### src/rtl/fast_pulse_pacer_pkg.sv
// fast_pulse_pkg: shared pacer state type, minimum gap constant and timer sizing helper
package fast_pulse_pkg;
  typedef enum logic [1:0] {PACER_IDLE, PACER_EMIT, PACER_GAP} pacer_state_e;
  localparam int MIN_GAP_CYCLES = 2;
  function automatic int gap_tmr_w(input int gap);
    return (gap > 2) ? $clog2(gap) : 1;
  endfunction
endpackage

### src/rtl/fast_pulse_pacer_if.sv
// fast_pulse_pacer_if: event/pulse bundle between the event source and the pacer
//   event_in  : one event per high cycle          ovf_clr  : clears sticky overflow
//   pulse_out : paced single-cycle pulse          pending  : events queued, not yet emitted
//   busy      : pacer active or backlog present   overflow : sticky event-drop flag
interface fast_pulse_pacer_if #(parameter int CNT_W = 4);
  logic             event_in;
  logic             ovf_clr;
  logic             pulse_out;
  logic [CNT_W-1:0] pending;
  logic             busy;
  logic             overflow;
  modport master (output event_in, ovf_clr, input pulse_out, pending, busy, overflow);
  modport slave  (input event_in, ovf_clr, output pulse_out, pending, busy, overflow);
endinterface

### src/rtl/fast_pulse_pacer_gap_timer.sv
// pulse_gap_timer: loadable down-counter that holds at zero
//   fast_clk, rst_n : clock, async active-low reset
//   load_i          : load strobe, load_val_i taken next edge
//   load_val_i      : start value
//   done_o          : count is zero
module pulse_gap_timer #(
  parameter int W = 3
) (
  input  logic         fast_clk,
  input  logic         rst_n,
  input  logic         load_i,
  input  logic [W-1:0] load_val_i,
  output logic         done_o
);
  logic [W-1:0] cnt_q, cnt_d;
  always_comb cnt_d = load_i ? load_val_i : (cnt_q != '0 ? cnt_q - W'(1) : cnt_q);
  always_ff @(posedge fast_clk or negedge rst_n)
    if (!rst_n) cnt_q <= '0;
    else        cnt_q <= cnt_d;
  assign done_o = cnt_q == '0;
endmodule

### src/rtl/fast_pulse_pacer.sv
// fast_pulse_pacer: queues fast-domain event pulses and re-emits them at least GAP_CYCLES apart
//   fast_clk, rst_n : clock, async active-low reset
//   bus (slave)     : event_in/ovf_clr in; pulse_out/pending/busy/overflow out, all registered
module fast_pulse_pacer
  import fast_pulse_pkg::*;
#(
  parameter int GAP_CYCLES = 8,
  parameter int CNT_W      = 4
) (
  input  logic                fast_clk,
  input  logic                rst_n,
  fast_pulse_pacer_if.slave   bus
);
  localparam int TMR_W = gap_tmr_w(GAP_CYCLES);
  localparam logic [CNT_W-1:0] CNT_MAX = '1;
  if (GAP_CYCLES < MIN_GAP_CYCLES || CNT_W < 1) begin : g_param_check
    $error("fast_pulse_pacer: GAP_CYCLES must be >= 2 and CNT_W >= 1");
  end
  pacer_state_e     state_q, state_d;
  logic [CNT_W-1:0] pending_q, pending_d;
  logic             overflow_q, overflow_d, pulse_q, busy_q;
  logic             emit, want, drop, tmr_done;
  assign emit = state_q == PACER_EMIT;
  always_comb begin
    want       = pending_q != '0 || bus.event_in;
    // IDLE and an expired GAP both decide between another pulse and going idle
    state_d    = emit ? PACER_GAP :
                 (state_q == PACER_IDLE || tmr_done) ? (want ? PACER_EMIT : PACER_IDLE) : state_q;
    // an emit frees a slot, so an event arriving at saturation during EMIT is still accepted
    drop       = bus.event_in && pending_q == CNT_MAX && !emit;
    pending_d  = drop ? pending_q : pending_q + CNT_W'(bus.event_in) - CNT_W'(emit);
    overflow_d = drop || (overflow_q && !bus.ovf_clr);
  end
  always_ff @(posedge fast_clk or negedge rst_n)
    if (!rst_n) begin
      state_q    <= PACER_IDLE;
      pending_q  <= '0;
      overflow_q <= 1'b0;
      pulse_q    <= 1'b0;
      busy_q     <= 1'b0;
    end else begin
      state_q    <= state_d;
      pending_q  <= pending_d;
      overflow_q <= overflow_d;
      pulse_q    <= state_d == PACER_EMIT;
      busy_q     <= state_d != PACER_IDLE || pending_d != '0;
    end
  // loaded during EMIT with GAP_CYCLES-2 so the next EMIT lands exactly GAP_CYCLES later
  pulse_gap_timer #(.W(TMR_W)) u_gap_timer (
    .fast_clk  (fast_clk),
    .rst_n     (rst_n),
    .load_i    (emit),
    .load_val_i(TMR_W'(GAP_CYCLES - 2)),
    .done_o    (tmr_done)
  );
  assign bus.pulse_out = pulse_q;
  assign bus.pending   = pending_q;
  assign bus.busy      = busy_q;
  assign bus.overflow  = overflow_q;
endmodule

### src/flat_wrapper.sv
// flat-port wrapper written by rule: the top's interface ports become plain ports
module fast_pulse_pacer_flat import fast_pulse_pkg::*;
#(
  parameter int GAP_CYCLES = 8,
  parameter int CNT_W      = 4
)
  (fast_clk, rst_n, bus_event_in, bus_ovf_clr, bus_pulse_out, bus_pending, bus_busy, bus_overflow);
  fast_pulse_pacer_if #(.CNT_W(CNT_W)) bus_i ();
  input  logic fast_clk;
  input  logic rst_n;
  input wire logic [$bits(bus_i.event_in)-1:0] bus_event_in;
  input wire logic [$bits(bus_i.ovf_clr)-1:0] bus_ovf_clr;
  output wire logic [$bits(bus_i.pulse_out)-1:0] bus_pulse_out;
  output wire logic [$bits(bus_i.pending)-1:0] bus_pending;
  output wire logic [$bits(bus_i.busy)-1:0] bus_busy;
  output wire logic [$bits(bus_i.overflow)-1:0] bus_overflow;
  assign bus_i.event_in = bus_event_in;
  assign bus_i.ovf_clr = bus_ovf_clr;
  assign bus_pulse_out = bus_i.pulse_out;
  assign bus_pending = bus_i.pending;
  assign bus_busy = bus_i.busy;
  assign bus_overflow = bus_i.overflow;
  fast_pulse_pacer #(.GAP_CYCLES(GAP_CYCLES), .CNT_W(CNT_W)) u_core (.fast_clk(fast_clk), .rst_n(rst_n), .bus(bus_i));
endmodule
### config.mk
export PLATFORM = asap7
export DESIGN_NAME = fast_pulse_pacer_flat
export DESIGN_NICKNAME = d
export VERILOG_FILES = /design/src/rtl/fast_pulse_pacer_pkg.sv /design/src/rtl/fast_pulse_pacer_if.sv /design/src/rtl/fast_pulse_pacer_gap_timer.sv /design/src/rtl/fast_pulse_pacer.sv /design/src/flat_wrapper.sv
export SDC_FILE = /design/constraint.sdc
export NUM_CORES = 1
export LEC_CHECK = 0
export ABC_AREA = 1
export ABC_CLOCK_PERIOD_IN_PS = 250
export BUFFER_PORTS_ARGS = -buffer_cell BUFx4_ASAP7_75t_R
export CAP_MARGIN = 20
export CORE_MARGIN = 2
export CORE_UTILIZATION = 50
export CORNER = TC
export DETAILED_ROUTE_END_ITERATION = 8
export PLACE_DENSITY = 0.75
export SLEW_MARGIN = 20
export SYNTH_ARGS = -nofsm -noshare
export SYNTH_HDL_FRONTEND = slang
export SYNTH_SLANG_ARGS = --single-unit
### constraint.sdc
# times in ps, capacitances in fF
create_clock -name fast_clk -period 250 [get_ports fast_clk]
set_clock_uncertainty 10 [all_clocks]
set_input_delay 50 -clock fast_clk [delete_from_list [all_inputs] [get_ports fast_clk]]
set_output_delay 50 -clock fast_clk [all_outputs]
set_load 2 [all_outputs]
==> impl_metrics.json, run 1 <==
{
  "hold_start": "bus_ovf_clr",
  "critical_path_class": "flip-flop to flip-flop",
  "ys.flop_type": "DFFASRHQNx1",
  "boundaryPins": 11,
  "wl_m2_um": 58,
  "clock_power_share_pct": 10.5,
  "track_usage_pct": 3.08,
  "core_area_um2": 19.6,
  "drt_iter0_markers": 20,
  "grt_pass1_wl_um": 294,
  "p_int_w": 0.000243,
  "switchingPower_w": 0.000184,
  "dp_hpwl_um": 129,
  "yosysUniqueCellTypes": 22,
  "timing.final.ws_setup_ps": 6.85,
  "num_vias": 680,
  "clock-sinks": 12,
  "wirelength_um": 168,
  "die_w_um": 8.60,
  "crit_family": "flip-flops",
  "diodes": 0,
  "worstPathCellList": "BUFx6f > NAND2x2 > NAND2x1 > AOI21x1 > INVx2 > FAx1 > XOR2x2 > NAND2x1",
  "die_height_um": 8.60,
  "p_per_area_nw_per_um2": 30000,
  "firstDrtPassIters": 2,
  "p_leak_nw": 9.62,
  "viasPerCell": 4.96,
  "critPathBufInv": 2,
  "cpPeakStageDelay_ps": 63,
  "cts-root-buf": "BUFx2",
  "combPwrFrac_pct": 60.3,
  "grt_pass1_vias": 693,
  "seq_area_frac_synth_pct": 43.0,
  "rrSetupSlack_ps": 7,
  "final_nets": 111,
  "setup_violations": 0,
  "clock_latency_ps": 42,
  "tightest_slew_ps": 63.8,
  "cts_tree": "built",
  "hold_path_depth": 2,
  "htreeDepth": 1,
  "r2r-start": "u_core.state_q[1]",
  "critPathMostFrequentCell": "NAND2x1",
  "arrival_ps": 258,
  "cts.clk_slew.worst_paths_ps": 24,
  "final_cell_mix": "12 x DFFASRHQNx1, 12 x TIEHIx1, 10 x INVx1, 10 x BUFx4",
  "area_delta_synth_final_pct": 34.6,
  "m3_length_um": 81,
  "status": "completed",
  "postPlaceCellArea_um2": 13.3,
  "route.m4.wl_um": 15,
  "ys_warn_count": 1,
  "drc_errors": 0,
  "synth_area_per_cell_um2": 0.147,
  "swShare_pct": 43.1,
  "cts_buffers": 3,
  "wire_per_inst_um": 1.23,
  "dp_worst_setup_slack_ps": -1.70,
  "start_kind": "flip-flop",
  "ys_seq_elements": 12,
  "min_period_over_period_pct": 97.3,
  "hold_path_end": "u_core.bus.overflow",
  "r2r-end": "u_core.bus.pending[2]",
  "fmax_mhz": 4110,
  "clockBufferDepth": 2,
  "grt_setup_unrepaired": "yes",
  "netlist_instances": 72,
  "grt_overflow": 0,
  "p_seq_share_pct": 29.1,
  "fp.dieArea_um2": 73.9,
  "worstRegToRegCells": 8,
  "hold_viol": 0,
  "post-route-min-period_ps": 243,
  "start_util_pct": 53.9,
  "cp.required_ps": 265,
  "synth_area_um2": 10.6,
  "portBuffers": 10,
  "cap_viol_max_count": 0,
  "relSlewSlack_pct": 80.1,
  "drv_slew": 0,
  "drive_gt1_share_pct": 40.0,
  "worstSetupEndpointType": "flip-flop",
  "path_max_fanout": 5,
  "crit_slowest_cell": "DFFASRHQNx1",
  "fin_area_um2": 14.2,
  "rows": 16,
  "hold_class": "input port to flip-flop",
  "final_antenna_net_count": 0,
  "grt_max_degree": 13,
  "total_power_w": 0.000427,
  "irDropWorstVdd_mv": 9.27,
  "gp_congestion": 0.523,
  "async_reset_ff_share_pct": 100
}
cell usage after synthesis (2+ instances only):
cell,number,area [um^2]
NOR2x2,3,0.437
XOR2x2,2,0.321
NAND3x1,4,0.642
DFFASRHQNx1,12,4.55
NAND2x1,8,0.700
AOI21x1,2,0.233
INVx1,11,0.481
NAND2x2,3,0.437
INVx2,3,0.175
AND2x2,2,0.175
NOR2x1,7,0.612
OAI21x1,5,0.583
through the flow:
stage	TNS, ps	instances	hold slack (ps)	utilization [%]
final	0	137	9.70	72.6
after global routing	-2.29	137	8.01	72.6
after CTS	0	135	8.99	71.0
after detailed placement	-2.48	128	44.7	67.7
after global placement	0	128	44.6	67.7
after floorplan	0	83	18.8	-
routing by layer:
| metal | vias up | share of wire, % | track usage, % |
|---|---|---|---|
| M6 | 0 | 0 | 0 |
| M2 | 377 | 35 | 5.79 |
| M3 | 31 | 48 | 5.61 |
| M7 | - | 0 | 0 |
| M5 | 0 | 7.1 | 2.68 |
| M4 | 8 | 8.9 | 1.13 |
| M1 | 264 | - | - |
timing repair:
action | CTS | global route
cloned | 0 | 0
hold endpoints to repair | 12 | 0
gates resized for setup | 0 | 2
hold buffers | 1 | 0
setup buffers | 2 | 2
pin swaps | 0 | 1
endpoints found under the setup margin | 3 | 2
power by group through the flow:
stage	Clock, W	Sequential (W)	Combinational [W]
after floorplan	0	0.000124	0.000192
after global placement	0	0.000130	0.000232
after detailed placement	0	0.000130	0.000235
after CTS	0.0000450	0.000123	0.000249
after global routing	0.0000471	0.000126	0.000271
final	0.0000450	0.000124	0.000258
worst max-delay path by stage:
stage / start / to / depth (start not counted)
after floorplan: u_core.state_q[0] / u_core.bus.pending[1] / 8
after global placement: u_core.state_q[0] / u_core.bus.pending[1] / 7
after detailed placement: u_core.state_q[0] / u_core.bus.pending[2] / 7
after CTS: u_core.state_q[1] / u_core.bus.pending[1] / 7
after global routing: u_core.state_q[0] / u_core.bus.pending[2] / 8
final: u_core.state_q[1] / u_core.bus.pending[2] / 8
cell families after synthesis:
family | count (synthesis) | share of synthesized area [%]
buf+inv | 17 | 9.10
simple gates | 30 | 32.8
xor+xnor | 2 | 3.03
compound gates | 9 | 9.66
fa+ha+maj | 1 | 1.93
other cells | 1 | 0.414
flops | 12 | 43.0
state kept, by name, indices dropped and copies added, names as in the netlist:
| register | flops |
|---|---|
| u_core.state_q | 2 |
| u_core.bus.pending | 4 |
| u_core.u_gap_timer.cnt_q | 3 |
| u_core.bus.pulse_out | 1 |
| u_core.bus.busy | 1 |
| u_core.bus.overflow | 1 |
layout make-up:
type | instances | area [um^2]
Tap cell | 32 | 0.933
Tie cell | 12 | 0.525
Fill cell | 114 | 5.37
Timing Repair Buffer | 20 | 1.94
Sequential cell | 12 | 4.55
Multi-Input combinational cell | 42 | 5.15
Clock buffer | 4 | 0.394
Inverter | 15 | 0.744
Note: power is estimated with default switching activity, not from simulation.
==> run 2, diff against run 1 <==
- BUFFER_PORTS_ARGS: -buffer_cell BUFx4_ASAP7_75t_R -> not set
- CORE_UTILIZATION: 50 -> 54
- DONT_BUFFER_PORTS: not set -> 1
- PLACE_DENSITY: 0.75 -> 0.74
==> run 2 against run 1 <==
  * Sequential share of layout area up 2.0 points
  * Die area down 4.0%
  * Register-to-register slack better by 2 ps
  * Design area down 5.8%
  * First-iteration DRC count down 65%
  * Global-route usage down 0.19 points
  * Clock-buffer cell count down 1
  * Worst hold slack worse by 3.5 ps
  * Total power down 7.7%
  * Combinational power down 7%
  * Clock power down 34%
  * Sequential power about the same
==> impl_metrics.json, run 2 (synthesized netlist as in run 1, its figures left out) <==
{
  "dp_hpwl_um": 127,
  "critPathBufInv": 2,
  "cts.clk_slew.worst_paths_ps": 21,
  "seq_area_um2": 4.55,
  "arrival_ps": 255,
  "clock-sinks": 12,
  "wl_m2_um": 57,
  "final_cell_mix": "12 x BUFx3, 12 x DFFASRHQNx1, 12 x TIEHIx1, 10 x INVx1, 8 x NAND2x1",
  "r2r-end": "u_core.bus.pending[2]",
  "core_area_um2": 17.5,
  "cap_viol_max_count": 0,
  "hold_path_end": "u_core.bus.overflow",
  "fmax_mhz": 4140,
  "wirelength_um": 157,
  "firstDrtPassIters": 2,
  "cts_tree": "built",
  "hold_class": "input port to flip-flop",
  "final_nets": 107,
  "clock_latency_ps": 40,
  "diodes": 0,
  "viasPerCell": 5.10,
  "clockBufferDepth": 2,
  "grt_pass1_wl_um": 257,
  "drc_errors": 0,
  "cpPeakStageDelay_ps": 65,
  "worstPathCellList": "INVx2 > NAND2x2 > NAND2x1 > AOI21x1 > INVx2 > FAx1 > XOR2x2 > NAND2x1",
  "crit_family": "flip-flops",
  "setup_violations": 0,
  "p_leak_nw": 8.35,
  "track_usage_pct": 2.89,
  "status": "completed",
  "r2r-start": "u_core.state_q[0]",
  "worstSetupEndpointType": "flip-flop",
  "htreeDepth": 1,
  "fin_util_pct": 76.6,
  "num_vias": 663,
  "critical_path_class": "flip-flop to flip-flop",
  "final.fill_count": 88,
  "cts-root-buf": "BUFx2",
  "die_w_um": 8.42,
  "multi_input_area_um2": 5.15,
  "portBuffers": 0,
  "final_antenna_net_count": 0,
  "tightest_slew_ps": 61.5,
  "irDropWorstVdd_mv": 8.23,
  "boundaryPins": 11,
  "largest_reg_flops": 4,
  "wire_per_inst_um": 1.21,
  "drv_slew": 0,
  "m3_length_um": 74,
  "min_period_over_period_pct": 96.6,
  "hold_viol": 0,
  "hold_start": "bus_ovf_clr",
  "grt_overflow": 0,
  "hold_path_depth": 2,
  "total_power_w": 0.000394,
  "rows": 15,
  "drive_gt1_share_pct": 37.0,
  "gp_congestion": 0.504,
  "critPathLaunch": "u_core.state_q[0]",
  "worstRegToRegCells": 8,
  "p_per_area_nw_per_um2": 29400,
  "crit_slowest_cell": "DFFASRHQNx1",
  "drt_iter0_markers": 7,
  "start_kind": "flip-flop",
  "path_max_fanout": 3,
  "grt_max_degree": 13,
  "start_util_pct": 60.4,
  "cp.required_ps": 263,
  "route.m4.wl_um": 18,
  "post-route-min-period_ps": 242,
  "grt_pass1_vias": 629,
  "relSlewSlack_pct": 80.8,
  "cts_buffers": 3,
  "area_delta_synth_final_pct": 26.8,
  "die_height_um": 8.42,
  "rrSetupSlack_ps": 8,
  "fp.dieArea_um2": 71.0
}
run 2: power by group:
group          internal (W)  total (W)  switching, W  leakage (nW)
sequential        0.0000973   0.000123     0.0000257          2.18
clock             0.0000124  0.0000298     0.0000174         0.205
combinational      0.000106   0.000241      0.000135          5.97
run 2: worst max-delay path by stage:
| stage | endpoint | slack, ps | cells after the start |
|---|---|---|---|
| after CTS | u_core.bus.pending[1] | 0.3 | 6 |
| after global placement | u_core.bus.pending[1] | 3 | 6 |
| after detailed placement | u_core.bus.pending[1] | -1 | 6 |
| after global routing | u_core.bus.pending[1] | -1 | 8 |
| after floorplan | u_core.bus.pending[1] | 0.8 | 8 |
| final | u_core.bus.pending[2] | 8 | 8 |
run 2: final cells by class:
class	instances	share of cell area (%)
tie	12	3.92
sequential	12	33.9
multi-input combinational	42	38.4
timing repair buffer	16	10.0
clock buffer	3	1.63
inverter	15	5.55
tap	30	6.53
run 2: metrics by stage:
stage          hold slack (ps)  cells  setup WS (ps)  area (um^2)  setup TNS [ps]
6_report                  6.20    130           8.40         13.4               0
4_1_cts                   6.30    126          0.312         12.9               0
3_5_place_dp              19.3    118          -1.15         12.3           -1.15
5_1_grt                   4.76    130         -0.950         13.4          -0.950
3_3_place_gp              19.2    118           2.69         12.3               0
2_1_floorplan             18.8     83          0.842         11.1               0
run 2: timing repair:
action,CTS,global route
hold buffers,4,0
gates resized for setup,0,2
pin swaps,0,5
setup buffers,1,4
hold endpoints to repair,14,0
endpoints found under the setup margin,1,1
run 2: per-layer routing:
| layer | track usage, % | share of wire, % | up-vias |
|---|---|---|---|
| M7 | 0 | 0 | - |
| M2 | 5.57 | 36 | 359 |
| M6 | 0 | 0 | 0 |
| M3 | 5.61 | 47 | 39 |
| M4 | 1.95 | 11 | 10 |
| M1 | - | - | 255 |
| M5 | 1.08 | 3.8 | 0 |
run 2: worst reg2reg max path, stage delays in order (launching register included):
cell         delay [ps]
DFFASRHQNx1          65
INVx2                20
NAND2x2              18
NAND2x1              12
AOI21x1              18
INVx2                13
FAx1                 26
XOR2x2               33
NAND2x1              12
==> run 3, diff against run 2 <==
- ABC_CLOCK_PERIOD_IN_PS: 250 -> 240
- CELL_PAD_IN_SITES_DETAIL_PLACEMENT: not set -> 0
- CELL_PAD_IN_SITES_GLOBAL_PLACEMENT: not set -> 2
- CORE_UTILIZATION: 54 -> 41
- PLACE_DENSITY: 0.74 -> not set
- PLACE_DENSITY_LB_ADDON: not set -> 0.1
- clock period: 250 -> 240 ps (I/O delays scaled with it)
==> run 3 against run 2 <==
  * The flow now finishes with violations (negative setup slack)
  * Sequential share of layout area shrank 1.9 points
  * Flip-flop and latch count is the same
  * Sequential power grew 7%
  * Critical path depth shrank 1
  * First-iteration DRC count shrank 29%
  * Utilization shrank 18 points
  * Via count grew 1.1%
  * Largest power group unchanged
==> impl_metrics.json, run 3 (synthesized netlist as in run 1, its figures left out) <==
{
  "fin_cells": 142,
  "core_area_um2": 24.4,
  "p_leak_nw": 9.12,
  "boundaryPins": 11,
  "postPlaceCellArea_um2": 12.7,
  "grt_setup_unrepaired": "yes",
  "num_vias": 670,
  "final_cell_mix": "17 x BUFx3, 12 x DFFASRHQNx1, 12 x TIEHIx1, 10 x INVx1, 8 x NAND2x1",
  "hold_start": "bus_ovf_clr",
  "worstSetupEndpointType": "flip-flop",
  "r2r-start": "u_core.state_q[1]",
  "grt_max_degree": 13,
  "drv_slew": 0,
  "cts_tree": "built",
  "dp_hpwl_um": 142,
  "p_int_w": 0.000253,
  "fmax_mhz": 4060,
  "wirelength_um": 177,
  "diodes": 0,
  "arrival_ps": 261,
  "rows": 18,
  "largest_reg_flops": 4,
  "cap_viol_max_count": 0,
  "fin_util_pct": 58.1,
  "clockBufferDepth": 2,
  "area_delta_synth_final_pct": 34.2,
  "grt_overflow": 0,
  "htreeDepth": 1,
  "gp_congestion": 0.523,
  "start_kind": "flip-flop",
  "viasPerCell": 4.72,
  "p_seq_share_pct": 29.4,
  "violations": "negative setup slack",
  "drive_gt1_share_pct": 40.6,
  "critPathLaunch": "u_core.state_q[1]",
  "tightest_slew_ps": 62.4,
  "relSlewSlack_pct": 80.5,
  "wire_per_inst_um": 1.25,
  "combPwrFrac_pct": 60.1,
  "grt_pass1_wl_um": 282,
  "setup_violations": 2,
  "cts.clk_slew.worst_paths_ps": 23,
  "final_antenna_net_count": 0,
  "swShare_pct": 43.1,
  "critical_path_class": "flip-flop to flip-flop",
  "switchingPower_w": 0.000191,
  "final_nets": 112,
  "cts-root-buf": "BUFx2",
  "firstDrtPassIters": 2,
  "start_util_pct": 43.3,
  "drc_errors": 0,
  "grt_pass1_vias": 612,
  "fin_area_um2": 14.2,
  "final_common_cell": "BUFx3",
  "cp.required_ps": 254,
  "path_max_fanout": 3,
  "irDropWorstVdd_mv": 11.0,
  "min_period_over_period_pct": 103,
  "clock_latency_ps": 41,
  "track_usage_pct": 2.85,
  "p_per_area_nw_per_um2": 31300,
  "hold_viol": 0,
  "drt_iter0_markers": 5,
  "fp.dieArea_um2": 82.4,
  "clock-sinks": 12,
  "cts_buffers": 3,
  "die_w_um": 9.08,
  "clock_power_share_pct": 10.5,
  "timing.final.ws_setup_ps": -6.48,
  "post-route-min-period_ps": 246,
  "hold_class": "input port to flip-flop",
  "die_height_um": 9.08,
  "portBuffers": 0,
  "placed_cells": 127,
  "status": "complete, but fails checks"
}
[run 3: cell types whose count changed in the layout (fill, tap and decap cells not counted), sizes merged]
cell,change
BUF,+6
[run 3: routing by layer]
metal	share of wire [%]	routed length, um	vias to the layer above	track usage (%)
M1	-	-	266	-
M2	38	68	379	5.82
M3	49	87	19	5.47
M4	7.3	13	6	0.968
M5	4.5	8	0	1.70
M6	0	0	0	0
M7	0	0	-	0
[run 3: cell type report]
| type | count | area (um^2) |
|---|---|---|
| Multi-Input combinational cell | 42 | 5.15 |
| Inverter | 15 | 0.744 |
| Sequential cell | 12 | 4.55 |
| Clock buffer | 4 | 0.394 |
| Tie cell | 12 | 0.525 |
| Timing Repair Buffer | 21 | 1.78 |
| Fill cell | 168 | 10.2 |
| Tap cell | 36 | 1.05 |
[run 3: final timing paths]
kind	slack, ps	depth (start not counted)	endpoint
worst min register to register	46	1	u_core.bus.overflow
worst min-delay path	3	2	u_core.bus.overflow
max in group asynchronous	191	2	u_core.state_q[1]
min in group asynchronous	11	2	u_core.bus.pending[0]
worst max-delay path	-6	7	u_core.bus.pending[2]
worst max register to register	-6	7	u_core.bus.pending[2]
[run 3: power by group through the flow]
stage               clock network, W  registers, W  logic [W]
finish                     0.0000467      0.000131   0.000267
global route               0.0000494      0.000133   0.000280
CTS                        0.0000476      0.000134   0.000238
detailed placement                 0      0.000136   0.000235
global placement                   0      0.000136   0.000235
floorplan                          0      0.000129   0.000199
[run 3: critical path: stages, from the launching register on]
cell	delay [ps]
DFFASRHQNx1	85
NAND2x2	22
NAND2x1	12
AOI21x1	17
INVx2	12
FAx1	26
XOR2x2	32
NAND2x1	12
[run 3: stage by stage]
| stage | hold WS [ps] | power (W) | TNS, ps | worst slack, ps |
|---|---|---|---|---|
| 2_1_floorplan | 16.8 | 0.000329 | -16.4 | -8.90 |
| 3_3_place_gp | 17.1 | 0.000371 | -2.26 | -2.26 |
| 3_5_place_dp | 17.1 | 0.000371 | -8.79 | -6.35 |
| 4_1_cts | 1.70 | 0.000420 | -7.68 | -5.80 |
| 5_1_grt | 0.449 | 0.000462 | -24.7 | -13.0 |
| 6_report | 2.62 | 0.000444 | -8.42 | -6.48 |
[run 3: timing repair]
item,4_1_cts,5_1_grt
endpoints found under the hold margin,14,0
hold buffers,4,0
pin swaps,1,3
gates resized for setup,0,2
setup buffers,0,7
endpoints found under the setup margin,2,4
